===== src/rtl/ctrl_pkg.sv =====
// rtl/ctrl_pkg.sv - shared types and encodings for the multi-cycle control unit
// Contents: state enum, opcode constants, ALU op codes, datapath mux encodings, state helper.
package ctrl_pkg;

    typedef enum logic [3:0] {
        S_FETCH,
        S_DECODE,
        S_JMP,
        S_JMPI,
        S_ALU_EX,
        S_ALU_WB,
        S_ALUI_EX,
        S_ALUI_WB,
        S_BR,
        S_ADDR,
        S_LD_MEM,
        S_LD_WB,
        S_ST_MEM,
        S_HALT,
        S_FAULT
    } state_e;

    localparam int OP_JMP  = 0;
    localparam int OP_JMPI = 1;
    localparam int OP_ALU  = 2;
    localparam int OP_ALUI = 3;
    localparam int OP_BR   = 4;
    localparam int OP_LD   = 5;
    localparam int OP_ST   = 6;
    localparam int OP_HALT = 7;

    localparam int ALU_ADD = 0;
    localparam int ALU_CMP = 1;

    localparam logic [1:0] PC_SEL_ALU = 2'b00;
    localparam logic [1:0] PC_SEL_BR  = 2'b01;
    localparam logic [1:0] PC_SEL_JMP = 2'b10;

    localparam logic [1:0] B_SEL_REG  = 2'b00;
    localparam logic [1:0] B_SEL_FOUR = 2'b01;
    localparam logic [1:0] B_SEL_IMM  = 2'b10;

    localparam logic [1:0] RW_SEL_RD  = 2'b00;
    localparam logic [1:0] RW_SEL_RT  = 2'b01;

    // States that hold mem_req and wait on mem_ready.
    function automatic logic is_mem_state(state_e s);
        return (s == S_FETCH) || (s == S_LD_MEM) || (s == S_ST_MEM);
    endfunction

endpackage


===== src/rtl/ctrl_unit_mc_if.sv =====
// rtl/ctrl_unit_mc_if.sv - memory request/ready handshake between control unit and memory
// Signals: mem_req, memAdrSel, memWrCtl (controller -> memory), mem_ready (memory -> controller).
// Modports: master (controller side), slave (memory side).
interface ctrl_unit_mc_if;
    logic mem_req;
    logic mem_ready;
    logic memAdrSel;
    logic memWrCtl;

    modport master (output mem_req, output memAdrSel, output memWrCtl, input mem_ready);
    modport slave  (input mem_req, input memAdrSel, input memWrCtl, output mem_ready);
endinterface


===== src/rtl/ctrl_mem_wait.sv =====
// rtl/ctrl_mem_wait.sv - memory wait-state counter with bounded timeout
// Ports: clk, reset (sync, active-high); in_mem (FSM is in a memory state), mem_ready;
//        wait_tmo (give up this cycle), wait_clr (counter clears this cycle).
module ctrl_mem_wait
    import ctrl_pkg::*;
#(
    parameter int MEM_TIMEOUT = 16
) (
    input  logic clk,
    input  logic reset,
    input  logic in_mem,
    input  logic mem_ready,
    output logic wait_tmo,
    output logic wait_clr
);
    localparam int CW = $clog2(MEM_TIMEOUT);
    localparam logic [CW-1:0] CNT_LAST = CW'(MEM_TIMEOUT - 1);

    logic [CW-1:0] cnt_q, cnt_d;

    // Outside memory states the counter sits at zero, so every entry into a
    // memory state starts from zero without needing to detect the entry edge.
    always_comb begin
        wait_clr = !in_mem || mem_ready;
        wait_tmo = in_mem && !mem_ready && (cnt_q == CNT_LAST);
        cnt_d    = wait_clr ? '0 : cnt_q + 1'b1;
    end

    always_ff @(posedge clk) begin
        if (reset) begin
            cnt_q <= '0;
        end else begin
            cnt_q <= cnt_d;
        end
    end
endmodule


===== src/rtl/ctrl_unit_mc.sv =====
// rtl/ctrl_unit_mc.sv - multi-cycle control FSM with memory handshake, timeout and fault reporting
// Optional feature macro: CTRL_PERF_CNT_EN adds cyc_cnt/instr_cnt counters (PERF_W bits).
// Ports: clk, reset (sync, active-high); codop, alu_func, br_cond from IR/decoder/flags;
//        mem (master) memory handshake; ir_ld, pcWrSel, pcCtrl, aluOp, aluASel, aluBSel,
//        regWCtl, regDataSel, regWSel to datapath; halted, fault (sticky), illegal (pulse).
module ctrl_unit_mc
    import ctrl_pkg::*;
#(
    parameter int OPCODE_WIDTH  = 4,
    parameter int ALU_SEL_WIDTH = 4,
`ifdef CTRL_PERF_CNT_EN
    parameter int PERF_W        = 32,
`endif
    parameter int MEM_TIMEOUT   = 16
) (
    input  logic                     clk,
    input  logic                     reset,
    input  logic [OPCODE_WIDTH-1:0]  codop,
    input  logic [ALU_SEL_WIDTH-1:0] alu_func,
    input  logic                     br_cond,
    ctrl_unit_mc_if.master           mem,
    output logic                     ir_ld,
    output logic [1:0]               pcWrSel,
    output logic                     pcCtrl,
    output logic [ALU_SEL_WIDTH-1:0] aluOp,
    output logic                     aluASel,
    output logic [1:0]               aluBSel,
    output logic                     regWCtl,
    output logic                     regDataSel,
    output logic [1:0]               regWSel,
    output logic                     halted,
    output logic                     fault,
`ifdef CTRL_PERF_CNT_EN
    output logic                     illegal,
    output logic [PERF_W-1:0]        cyc_cnt,
    output logic [PERF_W-1:0]        instr_cnt
`else
    output logic                     illegal
`endif
);
    state_e state_q, state_d;
    logic   wait_tmo, wait_clr;

    ctrl_mem_wait #(.MEM_TIMEOUT(MEM_TIMEOUT)) u_mem_wait (
        .clk       (clk),
        .reset     (reset),
        .in_mem    (is_mem_state(state_q)),
        .mem_ready (mem.mem_ready),
        .wait_tmo  (wait_tmo),
        .wait_clr  (wait_clr)
    );

    always_ff @(posedge clk) begin
        if (reset) begin
            state_q <= S_FETCH;
        end else begin
            state_q <= state_d;
        end
    end

    // In a memory state wait_clr is exactly "access completes this cycle".
    always_comb begin
        state_d = state_q;
        case (state_q)
            S_FETCH:   if (wait_clr) state_d = S_DECODE;
            S_DECODE: begin
                case (int'(codop))
                    OP_JMP:       state_d = S_JMP;
                    OP_JMPI:      state_d = S_JMPI;
                    OP_ALU:       state_d = S_ALU_EX;
                    OP_ALUI:      state_d = S_ALUI_EX;
                    OP_BR:        state_d = S_BR;
                    OP_LD, OP_ST: state_d = S_ADDR;
                    OP_HALT:      state_d = S_HALT;
                    default:      state_d = S_FETCH;
                endcase
            end
            S_JMP, S_JMPI, S_ALU_WB, S_ALUI_WB, S_BR, S_LD_WB: state_d = S_FETCH;
            S_ALU_EX:  state_d = S_ALU_WB;
            S_ALUI_EX: state_d = S_ALUI_WB;
            S_ADDR:    state_d = (int'(codop) == OP_LD) ? S_LD_MEM : S_ST_MEM;
            S_LD_MEM:  if (wait_clr) state_d = S_LD_WB;
            S_ST_MEM:  if (wait_clr) state_d = S_FETCH;
            S_HALT, S_FAULT: state_d = state_q;
            default:   state_d = S_FETCH;
        endcase
        // Timeout is only raised when mem_ready is low, so a late ready still wins.
        if (wait_tmo) begin
            state_d = S_FAULT;
        end
    end

    // Outputs are forced to defaults while reset is held, which also drops
    // any outstanding memory request.
    always_comb begin
        mem.mem_req   = 1'b0;
        mem.memAdrSel = 1'b0;
        mem.memWrCtl  = 1'b0;
        ir_ld         = 1'b0;
        pcWrSel       = PC_SEL_ALU;
        pcCtrl        = 1'b0;
        aluOp         = ALU_SEL_WIDTH'(ALU_ADD);
        aluASel       = 1'b0;
        aluBSel       = B_SEL_REG;
        regWCtl       = 1'b0;
        regDataSel    = 1'b0;
        regWSel       = RW_SEL_RD;
        halted        = 1'b0;
        fault         = 1'b0;
        illegal       = 1'b0;
        if (!reset) begin
            case (state_q)
                S_FETCH: begin
                    mem.mem_req = 1'b1;
                    aluBSel     = B_SEL_FOUR;
                    pcCtrl      = mem.mem_ready;
                    ir_ld       = mem.mem_ready;
                end
                S_DECODE: begin
                    aluBSel = B_SEL_IMM;
                    illegal = (int'(codop) > OP_HALT);
                end
                S_JMP: begin
                    pcCtrl  = 1'b1;
                    pcWrSel = PC_SEL_JMP;
                end
                S_JMPI:    pcCtrl = 1'b1;
                S_ALU_EX, S_ALUI_EX: begin
                    aluOp   = alu_func;
                    aluASel = 1'b1;
                    aluBSel = (state_q == S_ALUI_EX) ? B_SEL_IMM : B_SEL_REG;
                end
                S_ALU_WB, S_ALUI_WB: begin
                    regWCtl    = 1'b1;
                    regDataSel = 1'b1;
                    regWSel    = (state_q == S_ALUI_WB) ? RW_SEL_RT : RW_SEL_RD;
                end
                S_BR: begin
                    aluOp   = ALU_SEL_WIDTH'(ALU_CMP);
                    aluASel = 1'b1;
                    pcWrSel = PC_SEL_BR;
                    pcCtrl  = br_cond;
                end
                S_ADDR: begin
                    aluASel = 1'b1;
                    aluBSel = B_SEL_IMM;
                end
                S_LD_MEM, S_ST_MEM: begin
                    mem.mem_req   = 1'b1;
                    mem.memAdrSel = 1'b1;
                    mem.memWrCtl  = (state_q == S_ST_MEM);
                end
                S_LD_WB: begin
                    regWCtl = 1'b1;
                    regWSel = RW_SEL_RT;
                end
                S_HALT:  halted = 1'b1;
                S_FAULT: fault  = 1'b1;
                default: ;
            endcase
        end
    end

`ifdef CTRL_PERF_CNT_EN
    logic [PERF_W-1:0] cyc_cnt_q, cyc_cnt_d, instr_cnt_q, instr_cnt_d;
    logic              retire;

    // An instruction retires when it returns to FETCH from its last state;
    // illegal skips leave from DECODE and are therefore not counted.
    always_comb begin
        retire      = (state_d == S_FETCH) &&
                      (state_q inside {S_JMP, S_JMPI, S_ALU_WB, S_ALUI_WB, S_BR, S_LD_WB, S_ST_MEM});
        cyc_cnt_d   = cyc_cnt_q;
        instr_cnt_d = instr_cnt_q;
        if (state_q != S_HALT && state_q != S_FAULT) begin
            cyc_cnt_d = cyc_cnt_q + 1'b1;
        end
        if (retire) begin
            instr_cnt_d = instr_cnt_q + 1'b1;
        end
    end

    always_ff @(posedge clk) begin
        if (reset) begin
            cyc_cnt_q   <= '0;
            instr_cnt_q <= '0;
        end else begin
            cyc_cnt_q   <= cyc_cnt_d;
            instr_cnt_q <= instr_cnt_d;
        end
    end

    assign cyc_cnt   = cyc_cnt_q;
    assign instr_cnt = instr_cnt_q;
`endif
endmodule


===== src/flat_wrapper.sv =====
// flat-port wrapper written by rule: the top's interface ports become plain ports
module ctrl_unit_mc_flat import ctrl_pkg::*;
#(
    parameter int OPCODE_WIDTH  = 4,
    parameter int ALU_SEL_WIDTH = 4,

    parameter int MEM_TIMEOUT   = 16
)
  (clk, reset, codop, alu_func, br_cond, ir_ld, pcWrSel, pcCtrl, aluOp, aluASel, aluBSel, regWCtl, regDataSel, regWSel, halted, fault, illegal, mem_mem_req, mem_memAdrSel, mem_memWrCtl, mem_mem_ready);
  ctrl_unit_mc_if mem_i ();
  input  logic clk;
  input  logic reset;
  input  logic [OPCODE_WIDTH-1:0] codop;
  input  logic [ALU_SEL_WIDTH-1:0] alu_func;
  input  logic br_cond;
  output logic ir_ld;
  output logic [1:0] pcWrSel;
  output logic pcCtrl;
  output logic [ALU_SEL_WIDTH-1:0] aluOp;
  output logic aluASel;
  output logic [1:0] aluBSel;
  output logic regWCtl;
  output logic regDataSel;
  output logic [1:0] regWSel;
  output logic halted;
  output logic fault;
  output logic illegal;
  output wire logic [$bits(mem_i.mem_req)-1:0] mem_mem_req;
  output wire logic [$bits(mem_i.memAdrSel)-1:0] mem_memAdrSel;
  output wire logic [$bits(mem_i.memWrCtl)-1:0] mem_memWrCtl;
  input wire logic [$bits(mem_i.mem_ready)-1:0] mem_mem_ready;
  assign mem_mem_req = mem_i.mem_req;
  assign mem_memAdrSel = mem_i.memAdrSel;
  assign mem_memWrCtl = mem_i.memWrCtl;
  assign mem_i.mem_ready = mem_mem_ready;
  ctrl_unit_mc #(.OPCODE_WIDTH(OPCODE_WIDTH), .ALU_SEL_WIDTH(ALU_SEL_WIDTH), .MEM_TIMEOUT(MEM_TIMEOUT)) u_core (.clk(clk), .reset(reset), .codop(codop), .alu_func(alu_func), .br_cond(br_cond), .mem(mem_i), .ir_ld(ir_ld), .pcWrSel(pcWrSel), .pcCtrl(pcCtrl), .aluOp(aluOp), .aluASel(aluASel), .aluBSel(aluBSel), .regWCtl(regWCtl), .regDataSel(regDataSel), .regWSel(regWSel), .halted(halted), .fault(fault), .illegal(illegal));
endmodule

===== config.mk =====
export PLATFORM = ihp-sg13g2
export DESIGN_NAME = ctrl_unit_mc_flat
export DESIGN_NICKNAME = d
export VERILOG_FILES = /design/src/rtl/ctrl_pkg.sv /design/src/rtl/ctrl_unit_mc_if.sv /design/src/rtl/ctrl_mem_wait.sv /design/src/rtl/ctrl_unit_mc.sv /design/src/flat_wrapper.sv
export SDC_FILE = /design/constraint.sdc
export NUM_CORES = 1
export LEC_CHECK = 0
export BUFFER_PORTS_ARGS = -buffer_cell sg13g2_buf_4
export CAP_MARGIN = 25
export CORE_AREA = 22 22 85 88
export CTS_CLUSTER_SIZE = 5
export DETAILED_ROUTE_END_ITERATION = 7
export DIE_AREA = 0 0 107 110
export GPL_TIMING_DRIVEN = 0
export HOLD_SLACK_MARGIN = 0.06
export PLACE_DENSITY_LB_ADDON = 0.12
export SKIP_LAST_GASP = 1
export SLEW_MARGIN = 20
export SYNTH_ARGS = -nofsm -noshare
export SYNTH_HDL_FRONTEND = slang
export SYNTH_SLANG_ARGS = --single-unit

===== constraint.sdc =====
create_clock -name clk -period 1.3 [get_ports clk]
set_input_delay 0.065 -clock clk [delete_from_list [all_inputs] [get_ports clk]]
set_output_delay 0.065 -clock clk [all_outputs]
set_load 0.05 [all_outputs]

===== ihp-sg13g2_excerpts/config.mk =====
# Some lines of ihp-sg13g2/config.mk
# A value set with ?= is a default, which the design's own settings replace.
export DONT_USE_CELLS += \
sg13g2_lgcp_1 \
sg13g2_sighold \
sg13g2_slgcp_1 \
sg13g2_dfrbp_2
export IO_PLACER_V ?= Metal2
export IO_PLACER_H ?= Metal3
export MIN_ROUTING_LAYER    ?= Metal2
export MAX_ROUTING_LAYER    ?= Metal5

===== ihp-sg13g2_excerpts/tech.lef =====
# Some lines of ihp-sg13g2/lef/sg13g2_tech.lef
LAYER Metal1
  TYPE ROUTING ;
  DIRECTION HORIZONTAL ;
  PITCH 0.42 ;
  WIDTH 0.16 ;
END Metal1
LAYER Metal2
  TYPE ROUTING ;
  DIRECTION VERTICAL ;
  PITCH 0.48 ;
  WIDTH 0.20 ;
END Metal2
LAYER Metal3
  TYPE ROUTING ;
  DIRECTION HORIZONTAL ;
  PITCH 0.42 ;
  WIDTH 0.20 ;
END Metal3
LAYER Metal4
  TYPE ROUTING ;
  DIRECTION VERTICAL ;
  PITCH 0.48 ;
  WIDTH 0.20 ;
END Metal4
LAYER Metal5
  TYPE ROUTING ;
  DIRECTION HORIZONTAL ;
  PITCH 0.42 ;
  WIDTH 0.20 ;
END Metal5
# Some lines of ihp-sg13g2/lef/sg13g2_stdcell.lef
SITE CoreSite
  CLASS CORE ;
  SIZE 0.48 BY 3.78 ;
END CoreSite

===== ihp-sg13g2_excerpts/setRC.tcl =====
# Some lines of ihp-sg13g2/setRC.tcl
# kohm/um and pF/um, for estimates until the routed wires are extracted.
set_layer_rc -layer Metal2 -resistance 2.53519E-03 -capacitance 1.69121E-04
set_layer_rc -layer Metal3 -resistance 1.54329E-03 -capacitance 1.82832E-04
set_layer_rc -layer Metal4 -resistance 6.31424E-04 -capacitance 1.66454E-04
set_layer_rc -layer Metal5 -resistance 6.84051E-04 -capacitance 8.57431E-05
set_wire_rc -signal -resistance 2.07259E-03 -capacitance 1.73072E-04
set_wire_rc -clock -resistance 2.48603E-03 -capacitance 1.44812E-04

===== ihp-sg13g2_excerpts/cells.lib =====
/* Excerpt of the cell library that the flow read, with its values unchanged. Cells: for some kinds
   of gate, the type with the most instances after synthesis (run 1). Some cells of the worst setup
   path after synthesis (run 1) are included. Some of that path's arcs have their delay table, with
   only the index points near the path's slews and loads. Where several tables fit an arc's edges,
   the slowest sets its delay; tables that set no delay on this path are left out. Everything else
   is left out. */
/* ihp-sg13g2/lib/sg13g2_stdcell_typ_1p20V_25C.lib */
library (sg13g2_stdcell_typ_1p20V_25C) {
  delay_model : table_lookup;
  capacitive_load_unit (1,pf);
  leakage_power_unit : "1pW";
  time_unit : "1ns";
  voltage_unit : "1V";
  input_threshold_pct_fall : 50;
  input_threshold_pct_rise : 50;
  nom_temperature : 25;
  nom_voltage : 1.2;
  output_threshold_pct_fall : 50;
  output_threshold_pct_rise : 50;
  slew_lower_threshold_pct_fall : 20;
  slew_lower_threshold_pct_rise : 20;
  slew_upper_threshold_pct_fall : 80;
  slew_upper_threshold_pct_rise : 80;
  operating_conditions (sg13g2_stdcell_typ_1p20V_25C) {
    process : 1;
    temperature : 25;
    voltage : 1.2;
  }
  lu_table_template (TIMING_DELAY_7x7ds1) {
    variable_1 : input_net_transition;
    variable_2 : total_output_net_capacitance;
  }
  cell (sg13g2_a21o_1) {
    area : 12.7008;
    pin (X) {
      direction : "output";
      function : "((A1*A2)+B1)";
      max_capacitance : 0.3;
      timing () {
        related_pin : "B1";
        timing_sense : positive_unate;
        timing_type : combinational;
        when : "(A1 * !A2)";
        cell_rise (TIMING_DELAY_7x7ds1) {
          index_1 ("0.0186, 0.0966");
          index_2 ("0.0234, 0.039, 0.0648");
          values ( \
            "0.119182, 0.162454, 0.234033", \
            "0.154797, 0.198204, 0.269648" \
          );
        }
      }
    }
    pin (A1) {
      direction : "input";
      capacitance : 0.00271758;
    }
    pin (A2) {
      direction : "input";
      capacitance : 0.00280734;
    }
    pin (B1) {
      direction : "input";
      capacitance : 0.00263163;
    }
  }
  cell (sg13g2_and2_1) {
    area : 9.072;
    cell_leakage_power : 137.61;
    pin (X) {
      direction : "output";
      function : "(A*B)";
      max_capacitance : 0.3;
      timing () {
        related_pin : "B";
        timing_sense : positive_unate;
        timing_type : combinational;
        cell_rise (TIMING_DELAY_7x7ds1) {
          index_1 ("0.174, 0.3294, 0.6408, 1.263");
          index_2 ("0.001, 0.0234, 0.039");
          values ( \
            "0.12286, 0.19369, 0.237393", \
            "0.153264, 0.226618, 0.270243", \
            "0.194895, 0.275986, 0.319144", \
            "0.249501, 0.343695, 0.388548" \
          );
        }
      }
    }
    pin (A) {
      direction : "input";
      capacitance : 0.00254256;
    }
    pin (B) {
      direction : "input";
      capacitance : 0.00253612;
    }
  }
  cell (sg13g2_buf_8) {
    area : 23.5872;
    pin (X) {
      direction : "output";
      function : "A";
      max_capacitance : 2.4;
      timing () {
        related_pin : "A";
        timing_sense : positive_unate;
        timing_type : combinational;
        cell_fall (TIMING_DELAY_7x7ds1) {
          index_1 ("0.0186, 0.0966, 0.174");
          index_2 ("0.001, 0.1872, 0.312");
          values ( \
            "0.0630408, 0.128584, 0.164302", \
            "0.100198, 0.166951, 0.202729", \
            "0.124937, 0.193854, 0.229647" \
          );
        }
      }
    }
    pin (A) {
      direction : "input";
      capacitance : 0.00856578;
    }
  }
  cell (sg13g2_dfrbpq_1) {
    area : 48.9888;
    cell_leakage_power : 510.516;
    pin (Q) {
      direction : "output";
      function : "IQ";
      max_capacitance : 0.3;
      timing () {
        related_pin : "CLK";
        timing_sense : non_unate;
        timing_type : rising_edge;
        cell_fall (TIMING_DELAY_7x7ds1) {
          index_1 ("0.0186, 0.0966");
          index_2 ("0.001, 0.0234, 0.039");
          values ( \
            "0.154285, 0.209118, 0.243731", \
            "0.191894, 0.246853, 0.281603" \
          );
        }
      }
    }
    pin (CLK) {
      direction : "input";
      capacitance : 0.00276968;
    }
    pin (D) {
      direction : "input";
      capacitance : 0.00141962;
    }
    pin (RESET_B) {
      direction : "input";
      capacitance : 0.00508666;
    }
    ff (IQ,IQN) {
      clear : "RESET_B'";
      clocked_on : "CLK";
      next_state : "D";
    }
  }
  cell (sg13g2_nand2_1) {
    area : 7.2576;
    cell_leakage_power : 81.2456;
    pin (Y) {
      direction : "output";
      function : "!(A*B)";
      max_capacitance : 0.3;
    }
    pin (A) {
      direction : "input";
      capacitance : 0.00288593;
    }
    pin (B) {
      direction : "input";
      capacitance : 0.00297812;
    }
  }
  cell (sg13g2_nand2b_2) {
    area : 14.5152;
    pin (Y) {
      direction : "output";
      function : "!(!A_N*B)";
      max_capacitance : 0.6;
      timing () {
        related_pin : "A_N";
        timing_sense : positive_unate;
        timing_type : combinational;
        cell_fall (TIMING_DELAY_7x7ds1) {
          index_1 ("0.0186, 0.0966");
          index_2 ("0.001, 0.0468, 0.078");
          values ( \
            "0.0842136, 0.188233, 0.254974", \
            "0.122387, 0.226631, 0.293458" \
          );
        }
      }
    }
    pin (A_N) {
      direction : "input";
      capacitance : 0.00219968;
    }
    pin (B) {
      direction : "input";
      capacitance : 0.00561566;
    }
  }
  cell (sg13g2_nor2_1) {
    area : 7.2576;
    cell_leakage_power : 82.9235;
    pin (Y) {
      direction : "output";
      function : "!(A+B)";
      max_capacitance : 0.3;
    }
    pin (A) {
      direction : "input";
      capacitance : 0.00304068;
    }
    pin (B) {
      direction : "input";
      capacitance : 0.00291906;
    }
  }
  cell (sg13g2_nor4_2) {
    area : 21.7728;
    pin (Y) {
      direction : "output";
      function : "!(A+B+C+D)";
      max_capacitance : 0.6;
      timing () {
        related_pin : "D";
        timing_sense : negative_unate;
        timing_type : combinational;
        cell_rise (TIMING_DELAY_7x7ds1) {
          index_1 ("0.0186, 0.0966, 0.174");
          index_2 ("0.0468, 0.078");
          values ( \
            "0.339914, 0.524625", \
            "0.365531, 0.550956", \
            "0.392836, 0.578081" \
          );
        }
      }
    }
    pin (A) {
      direction : "input";
      capacitance : 0.00575888;
    }
    pin (B) {
      direction : "input";
      capacitance : 0.00571716;
    }
    pin (C) {
      direction : "input";
      capacitance : 0.00567206;
    }
    pin (D) {
      direction : "input";
      capacitance : 0.00553397;
    }
  }
}

## Cells and area after synthesis (run 1), for the excerpt's cell types

Cells by type:

| library cell | number | area (um^2) |
|---|---|---|
| nor2_1 | 16 | 116.1 |
| nand2_1 | 9 | 65.3 |
| dfrbpq_1 | 8 | 391.9 |
| and2_1 | 8 | 72.6 |
| buf_8 | 4 | 94.3 |
| nor4_2 | 2 | 43.5 |
| nand2b_2 | 2 | 29.0 |
| a21o_1 | 2 | 25.4 |
| types not in the excerpt (25) | 66 | 682.1 |
| total | 117 | 1520.4 |

## Cell delays on the worst setup path before layout (run 1)

No wires, ideal clock.

| start of the path | value |
|---|---|
| path kind | reg2out |
| launch clock arrival | 0.0000 ns |

Arcs:

| library cell | pins | edges | slew at the input (ns) | load (pF) | arc delay (ns) |
|---|---|---|---|---|---|
| dfrbpq_1 | CLK -> Q | rise -> fall | 0.0000 | 0.0166 | 0.1834 |
| buf_8 | A -> X | fall -> fall | 0.0591 | 0.0312 | 0.0931 |
| nand2b_2 | A_N -> Y | fall -> fall | 0.0285 | 0.0165 | 0.1243 |
| nor4_2 | D -> Y | fall -> rise | 0.0774 | 0.0553 | 0.4096 |
| and2_1 | B -> X | rise -> rise | 0.5125 | 0.0027 | 0.1836 |
| a21o_1 | B1 -> X | rise -> rise | 0.0387 | 0.0500 | 0.2022 |

| at the end point | value |
|---|---|
| data arrival time | 1.1962 ns |
| required time | 1.2350 ns |
| setup slack | 0.0388 ns |

==> results of run 1 <==
-- stage by stage --
step / setup WS, ns / util (%)
6_report: 0.0610 / 54.2
5_1_grt: -0.0148 / 54.2
4_1_cts: 0.00539 / 52.4
3_5_place_dp: 0.00999 / 50.6
3_3_place_gp: 0.210 / 49.7
2_1_floorplan: 0.0388 / -
-- timing repair --
action                                  4_1_cts  5_1_grt
pin swaps                                     1        4
gates resized for setup                       6        8
setup buffers                                 3        5
hold buffers                                  0        1
hold endpoints to repair                      0        1
endpoints found under the setup margin       14       10
-- path summary, 6_finish.rpt --
check                           cells past startpoint                          to  slack, ns
worst max register to register                      7           u_core.state_q[2]       0.12
worst min register to register                      1  u_core.u_mem_wait.cnt_q[0]       0.31
worst min-delay path                                3  u_core.u_mem_wait.cnt_q[0]       0.14
worst max-delay path                                6                 mem_mem_req       0.06
-- tightest hold or removal path: stages --
cell and delay, ns:
buf_4 0.08, nand2b_2 0.10, nor2_1 0.03
-- area by class of cell --
| class | instances | area, sq um |
|---|---|---|
| fill | 252 | 1850 |
| multi-input combinational | 92 | 973 |
| tie | 9 | 65.3 |
| clock buffer | 3 | 27.2 |
| inverter | 8 | 43.5 |
| buffer | 7 | 125 |
| sequential | 8 | 397 |
| timing repair buffer | 44 | 561 |
-- registers in the layout, indices dropped and copies added (netlist names) --
name / count
u_core.state_q: 4
u_core.u_mem_wait.cnt_q: 4
-- cell families (layout without fill, tap and decap cells) --
kind of cell / Yosys count / after routing / synth area share (%)
and+or+nand+nor: 69 / 69 / 44.8
AOI/OAI and AO/OA: 18 / 18 / 12.6
buffers and inverters: 15 / 62 / 11.1
DFF: 8 / 8 / 25.8
xor gates and xnor gates: 5 / 5 / 4.77
other: 2 / 9 / 0.955
-- where the power goes --
| part | switching (W) | total, W | internal (W) |
|---|---|---|---|
| Combinational | 0.000450 | 0.000830 | 0.000380 |
| Sequential | 0.0000454 | 0.000443 | 0.000397 |
| Clock | 0.0000543 | 0.000100 | 0.0000457 |
| Total | 0.000550 | 0.00137 | 0.000823 |
-- metal layers --
layer	up-vias	global-route usage [%]
Metal1	500	-
Metal2	419	11.7
Metal3	12	7.68
Metal4	0	0
Metal5	-	0
-- Yosys cell counts --
master and instances:
a22oi_1 3, nand2_1 9, tiehi 1, buf_8 4, and3_1 6, or3_2 1
or2_1 1, and2_1 8, buf_4 1, nor4_1 2, nor2_1 16, nand2b_1 3
nor2_2 1, nor4_2 2, o21ai_1 5, a21oi_1 5, nor2b_2 2, or4_1 1
dfrbpq_1 8, a21o_1 2, a221oi_1 3, inv_1 8, xor2_1 2, nand3_1 3
buf_1 1, tielo 1, nor3_1 4, nand3b_1 1, nor3_2 2, nor2b_1 5
xnor2_1 3, buf_2 1, nand2b_2 2
==> flow_summary.yaml, run 1 <==
route:
  ant_nets: 0
  drt_iter0_drc: 51
  drt-metal2-wl_um: 2010
  routedWlPerCell_um: 22.8
  vias_per_cell: 5.44
  wl_metal4_um: 50
  drt_pre_antenna_iters: 4
  wl_metal3_um: 1840
  vias: 931
  drt_wl_total_um: 3900
  maxUsedRoutingLayer: "Metal4"
  drc_errors: 0
power_and_ir_drop:
  ir_drop_uv: 3150
  p_total_w: 0.00137
  power_density_mw_per_mm2: 626
  leakage_nw: 129
placement:
  place_area_sq_mm: 0.00204
  dpl.cell_count: 159
  gp_congestion: 0.586
  dpl.hpwl_um: 3320
  io_buffers: 30
yosys:
  yosysSeqAreaShare_pct: 25.8
  yosysTopAreaCell: "dfrbpq_1"
  ys_top_cells_by_area: "dfrbpq_1 (26%), nor2_1 (7.6%), buf_8 (6.2%), and3_1 (5.0%), and2_1 (4.8%)"
  syn_area_per_cell_sq_um: 13.0
  synthDistinctLibCells: 33
  yosys_warnings: 1
  synth.top_cell.area_share_pct: 25.8
  netlist_area_sq_mm: 0.00152
  synth-seq-cells: 8
  synth_cells: 117
worst_setup_path:
  critPathArrivalTime_ns: 1.17
  cp_slowest_cell: "dfrbpq_2"
  cp-start-kind: "flip-flop"
  worstPathCellList: "buf_8 -> buf_2 -> nand3b_1 -> o21ai_1 -> and3_2 -> buf_4"
  criticalPathCategory: "flip-flop to output port"
  cpLargestDelayFamily: "buffers and inverters"
  cp_num_buf_inv: 3
  critPathMaxStageDelay_ns: 0.24
  r2r_start: "u_core.state_q[2]"
  critPathLaunch: "u_core.state_q[2]"
  critPathMaxFanout: 8
  cp-end-kind: "output port"
  required_ns: 1.24
timing:
  setup_viol: 0
  skew_ns: 0.00579
  max_slew_margin_pct: 92.3
  fanout_violations: 0
  period_minus_slack_ns: 1.24
  slew_viol_final: 0
  max_freq_mhz: 807
  fin_crit_sh_pct: 95.3
  worstMarginPinSlew_ns: 0.193
  hold_viol: 0
  setup_tns_ns: 0
  timing.hold.ws_ns: 0.145
run_status:
  status: "complete, no violations"
finish:
  diodes: 0
  finalNonFillerCells: 171
  nNetsFinal: 185
  final_common_cell: "buf_4"
  design_area_sq_mm: 0.00219
  layout_common_cells: "buf_4 (32), nor2_1 (15), nand2_1 (9), buf_1 (9)"
  areaGrowthSynthToFinish_pct: 44.2
  drive_gt1_share_pct: 36.8
die:
  die_x_um: 107
  initial_core_util_pct: 37.6
  num_io_pins: 33
  die_h_um: 110
  die_area_sq_mm: 0.0118
  num_rows: 17
  design.core.area_sq_mm: 0.00404
  nWellTaps: 0
hold_path:
  hold_path.class: "input pin to flip-flop"
  worstHoldStart: "mem_mem_ready"
clock_tree:
  ctsLongestPathBuffers: 2
  cts_tree: "done"
  root_buffer: "buf_2"
  ctsHtreeMaxLevel: 1
  clkLatencyLatePin_ns: 0.16
  path_clk_slew_ns: 0.05
  numClockSinks: 8
  cts-buffers-inserted: 3
global_routing:
  gr-total-overflow: 0
  grt_max_degree: 9
  antenna_found_initial: 0
  grt_usage_pct: 4.74
  grt_pass1_vias: 954
  grt_pass1_wl_um: 6130
flow_run:
  cap_violations: 0
Note: power is estimated with default switching activity, not from simulation.
==> run 2: changes to the inputs <==
==> constraint.sdc (replaced) <==
create_clock -name clk -period 1.3 [get_ports clk]
set_input_delay 0.065 -clock clk [delete_from_list [all_inputs] [get_ports clk]]
set_output_delay 0.065 -clock clk [all_outputs]
set_load 0.005 [all_outputs]
==> flow_summary.yaml, run 2 (synthesis gave the netlist of run 1 again) <==
run_status:
  status: "complete, no violations"
power_and_ir_drop:
  p_int_w: 0.000798
  leakage_nw: 131
  ir_drop_uv: 2040
  combPwrFrac_pct: 55.0
  p_clk_share_pct: 8.3
  switchingPower_w: 0.000414
  seqPwrFrac_pct: 36.7
  swShare_pct: 34.1
  power_density_mw_per_mm2: 567
clock_tree:
  cts_tree: "done"
  cts-buffers-inserted: 3
  clkLatencyLatePin_ns: 0.16
  numClockSinks: 8
  path_clk_slew_ns: 0.05
  root_buffer: "buf_2"
  ctsHtreeMaxLevel: 1
  ctsLongestPathBuffers: 2
finish:
  design_area_sq_mm: 0.00214
  final_common_cell: "buf_4"
  diodes: 0
  top_regs: "u_core.state_q x4, u_core.u_mem_wait.cnt_q x4"
  layout_common_cells: "buf_4 (32), nor2_1 (16), nand2_1 (9), and2_1 (8), tiehi (8)"
  drive_gt1_share_pct: 35.8
  areaGrowthSynthToFinish_pct: 40.7
  fillCellCount: 254
  nNetsFinal: 179
route:
  vias_per_cell: 5.56
  routedWlPerCell_um: 23.8
  ant_nets: 0
  drt_pre_antenna_iters: 4
  drt_iter0_drc: 74
  drc_errors: 0
  vias: 917
  drt_wl_total_um: 3930
placement:
  gp_congestion: 0.586
  place_area_sq_mm: 0.00204
  io_buffers: 30
  dpl.hpwl_um: 3320
worst_setup_path:
  cpLargestDelayFamily: "buffers and inverters"
  criticalPathCategory: "flip-flop to output port"
  reg2reg_depth: 7
  critPathMaxStageDelay_ns: 0.24
  cp_num_buf_inv: 3
  cp-start-kind: "flip-flop"
  worstPathCellList: "buf_8 -> buf_1 -> nor4_2 -> and2_1 -> a21o_1 -> buf_4"
  cp-end-kind: "output port"
  critPathMaxFanout: 8
  critPathArrivalTime_ns: 1.15
  r2r_start: "u_core.state_q[2]"
  required_ns: 1.24
  cp_slowest_cell: "dfrbpq_1"
  reg2reg_to: "u_core.state_q[2]"
  rrSetupSlack_ns: 0.11
die:
  num_rows: 17
  die_x_um: 107
  die_h_um: 110
  design.core.area_sq_mm: 0.00404
  die_area_sq_mm: 0.0118
  nWellTaps: 0
  initial_core_util_pct: 37.6
  num_io_pins: 33
timing:
  max_freq_mhz: 824
  max_slew_margin_pct: 91.5
  hold_viol: 0
  skew_ns: 0.00587
  rsz0062_at_grt: "false"
  worstMarginPinSlew_ns: 0.214
  fin_crit_sh_pct: 93.4
  slew_viol_final: 0
  period_minus_slack_ns: 1.21
  setup_tns_ns: 0
  setup_viol: 0
  fanout_violations: 0
global_routing:
  gr-total-overflow: 0
  grt_pass1_wl_um: 6150
  antenna_found_initial: 0
  grt_usage_pct: 4.74
  grt_pass1_vias: 942
  grt_max_degree: 9
hold_path:
  hold_path_depth: 3
  worstHoldStart: "mem_mem_ready"
  hold_path.class: "input pin to flip-flop"
  holdPathEnd: "u_core.u_mem_wait.cnt_q[0]"
flow_run:
  cap_violations: 0
run 2: cell types whose count changed in the layout (fill, tap and decap cells not counted):
cell     delta
and3_2      -1
inv_2       +1
nor2b_1     +1
buf_2       -2
buf_1       -4
inv_1       -1
and3_1      +1
nor2b_2     -1
nor2_2      -1
nor2_1      +1
run 2: worst max path at each step:
| stage | startpoint | end | slack [ns] | cells past startpoint |
|---|---|---|---|---|
| final | u_core.state_q[0] | pcCtrl | 0.09 | 6 |
| after detailed placement | u_core.state_q[3] | u_core.state_q[2] | 0.01 | 7 |
| after global placement | u_core.state_q[3] | u_core.state_q[2] | 0.22 | 6 |
| after floorplan | u_core.state_q[2] | u_core.state_q[1] | 0.35 | 6 |
| after CTS | u_core.state_q[2] | ir_ld | -0.003 | 6 |
| after global routing | u_core.state_q[3] | u_core.state_q[2] | 0.003 | 7 |
run 2: area by class of cell:
type	instances	area, sq um	share of cell area (%)
Sequential cell	8	397	18.6
Timing Repair Buffer	38	513	24.0
Clock buffer	3	27.2	1.27
Tie cell	9	65.3	3.05
Multi-Input combinational cell	92	965	45.1
Inverter	8	45.4	2.12
Buffer	7	125	5.85
run 2: per-layer routing:
metal	wire length (um)	track usage [%]
Metal2	2050	11.7
Metal3	1850	7.68
Metal4	33	0
Metal5	0	0
run 2: what timing repair did:
action / 4_1_cts / 5_1_grt
endpoints found under the setup margin: 11 / 17
endpoints found under the hold margin: 0 / 1
setup buffers: 2 / 0
resized for setup: 4 / 7
pin swaps: 1 / 2
hold buffers: 0 / 1
run 2: stage by stage:
stage | utilization [%] | hold WS, ns | total power (W) | cells | setup WS, ns
2_1_floorplan | - | 0.188 | 0.000860 | 124 | 0.345
3_3_place_gp | 49.7 | 0.287 | 0.00106 | 154 | 0.219
3_5_place_dp | 50.6 | 0.231 | 0.00109 | 159 | 0.00999
4_1_cts | 52.0 | 0.0613 | 0.00120 | 164 | -0.00300
5_1_grt | 52.9 | 0.157 | 0.00129 | 165 | 0.00271
6_report | 52.9 | 0.144 | 0.00121 | 165 | 0.0860
run 2: worst min-delay path, cell delays in order:
cell and delay, ns:
buf_4 0.08, nand2b_2 0.10, nor2_1 0.03
run 2: power groups by stage:
stage / clock network [W] / registers, W / logic [W]
after floorplan: 0 / 0.000432 / 0.000428
after global placement: 0 / 0.000442 / 0.000618
after detailed placement: 0 / 0.000444 / 0.000644
after CTS: 0.000104 / 0.000439 / 0.000655
after global routing: 0.000113 / 0.000449 / 0.000726
final: 0.000101 / 0.000445 / 0.000667
==> run 3: changes to the inputs <==
- CAP_MARGIN: 25 -> 20
- PLACE_DENSITY_LB_ADDON: 0.12 -> not set
==> flow_summary.yaml, run 3 (synthesis gave the netlist of run 1 again) <==
run_status:
  status: "complete, no violations"
route:
  ant_nets: 0
  vias: 897
  drt_wl_total_um: 3620
  drc_errors: 0
  drt_iter0_drc: 72
  drt_pre_antenna_iters: 4
  routedWlPerCell_um: 21.8
  vias_per_cell: 5.40
power_and_ir_drop:
  power_density_mw_per_mm2: 557
  leakage_nw: 134
  ir_drop_uv: 6660
worst_setup_path:
  required_ns: 1.24
  cp-start-kind: "flip-flop"
  critPathMaxFanout: 8
  critPathLaunch: "u_core.state_q[1]"
  cp-end-kind: "output port"
  criticalPathCategory: "flip-flop to output port"
  critPathArrivalTime_ns: 1.15
  r2r_start: "u_core.state_q[2]"
die:
  initial_core_util_pct: 37.6
  die_h_um: 110
  die_x_um: 107
  design.core.area_sq_mm: 0.00404
  num_io_pins: 33
  num_rows: 17
  nWellTaps: 0
  die_area_sq_mm: 0.0118
global_routing:
  grt_pass1_wl_um: 5670
  gr-total-overflow: 0
  grt_pass1_vias: 909
  antenna_found_initial: 0
  grt_max_degree: 9
  grt_usage_pct: 4.43
clock_tree:
  clkLatencyLatePin_ns: 0.15
  ctsHtreeMaxLevel: 1
  cts_tree: "done"
  ctsLongestPathBuffers: 2
  path_clk_slew_ns: 0.05
  numClockSinks: 8
  cts-buffers-inserted: 3
  root_buffer: "buf_2"
finish:
  final_common_cell: "buf_4"
  post-route-util_pct: 53.0
  fillCellCount: 243
  diodes: 0
  drive_gt1_share_pct: 35.5
  top_regs: "u_core.state_q x4, u_core.u_mem_wait.cnt_q x4"
  regArea_sq_um: 397
  nNetsFinal: 180
  multiInputGateArea_sq_um: 965
  design_area_sq_mm: 0.00214
  layout_common_cells: "buf_4 (31), nor2_1 (16), nand2_1 (9)"
  finalNonFillerCells: 166
  areaGrowthSynthToFinish_pct: 40.8
timing:
  max_freq_mhz: 824
  fanout_violations: 0
  setup_slack_ns: 0.0859
  period_minus_slack_ns: 1.21
  setup_viol: 0
  hold_viol: 0
  slew_viol_final: 0
  skew_ns: 0.00187
  max_slew_margin_pct: 93.0
  rsz0062_at_grt: "true"
  fin_crit_sh_pct: 93.4
  worstMarginPinSlew_ns: 0.176
placement:
  dpl.hpwl_um: 3100
  gp_congestion: 0.510
  dpl.cell_count: 159
  place_ws_ns: 0.0597
  io_buffers: 30
  place_area_sq_mm: 0.00204
flow_run:
  cap_violations: 0
hold_path:
  worstHoldStart: "mem_mem_ready"
  hold_path.class: "input pin to flip-flop"
## run 3: cell type report
class / count / share of cell area [%]
multi-input combinational: 92 / 45.1
timing repair buffer: 39 / 24.2
buffer: 7 / 5.85
sequential: 8 / 18.6
clock buffer: 3 / 1.27
inverter: 8 / 2.03
tie: 9 / 3.05
## run 3: repair_timing
item / CTS / global route
endpoints found under the hold margin: 2 / 0
setup buffers: 1 / 2
pin swaps: 1 / 1
hold buffers: 1 / 0
endpoints found under the setup margin: 6 / 17
gates resized for setup: 3 / 7
## run 3: path summary, 6_finish.rpt
path                                                   end  slack (ns)  cells past startpoint
worst max-delay path                                pcCtrl        0.09                      7
worst min-delay path            u_core.u_mem_wait.cnt_q[0]        0.16                      3
worst max register to register           u_core.state_q[2]        0.11                      7
worst min register to register  u_core.u_mem_wait.cnt_q[0]        0.30                      1
## run 3: metal layers
metal	share of wire (%)	vias up	global-route usage, %	wire length [um]
Metal1	-	490	-	-
Metal2	59	394	11.7	2130
Metal3	40	13	6.56	1460
Metal4	0.94	0	0	34
Metal5	0	-	0	0
## run 3: where the power goes
group	internal, W	total, W	switching (W)
Combinational	0.000350	0.000651	0.000301
Sequential	0.000397	0.000444	0.0000466
Clock	0.0000456	0.0000975	0.0000518
Total	0.000793	0.00119	0.000400
## run 3: stage by stage
stage | hold WS (ns) | TNS, ns | power, W
global placement | 0.287 | 0 | 0.00106
floorplan | 0.188 | 0 | 0.000860
detailed placement | 0.217 | 0 | 0.00107
global route | 0.167 | -0.0556 | 0.00127
finish | 0.161 | 0 | 0.00119
CTS | 0.161 | 0 | 0.00118
## run 3: critical path, cell delays in order, from the launching register on
cell and delay [ns]:
dfrbpq_2 0.21, buf_8 0.08, buf_2 0.11, nand2b_2 0.15
nor4_2 0.15, and2_1 0.13, a21o_1 0.08, buf_4 0.09
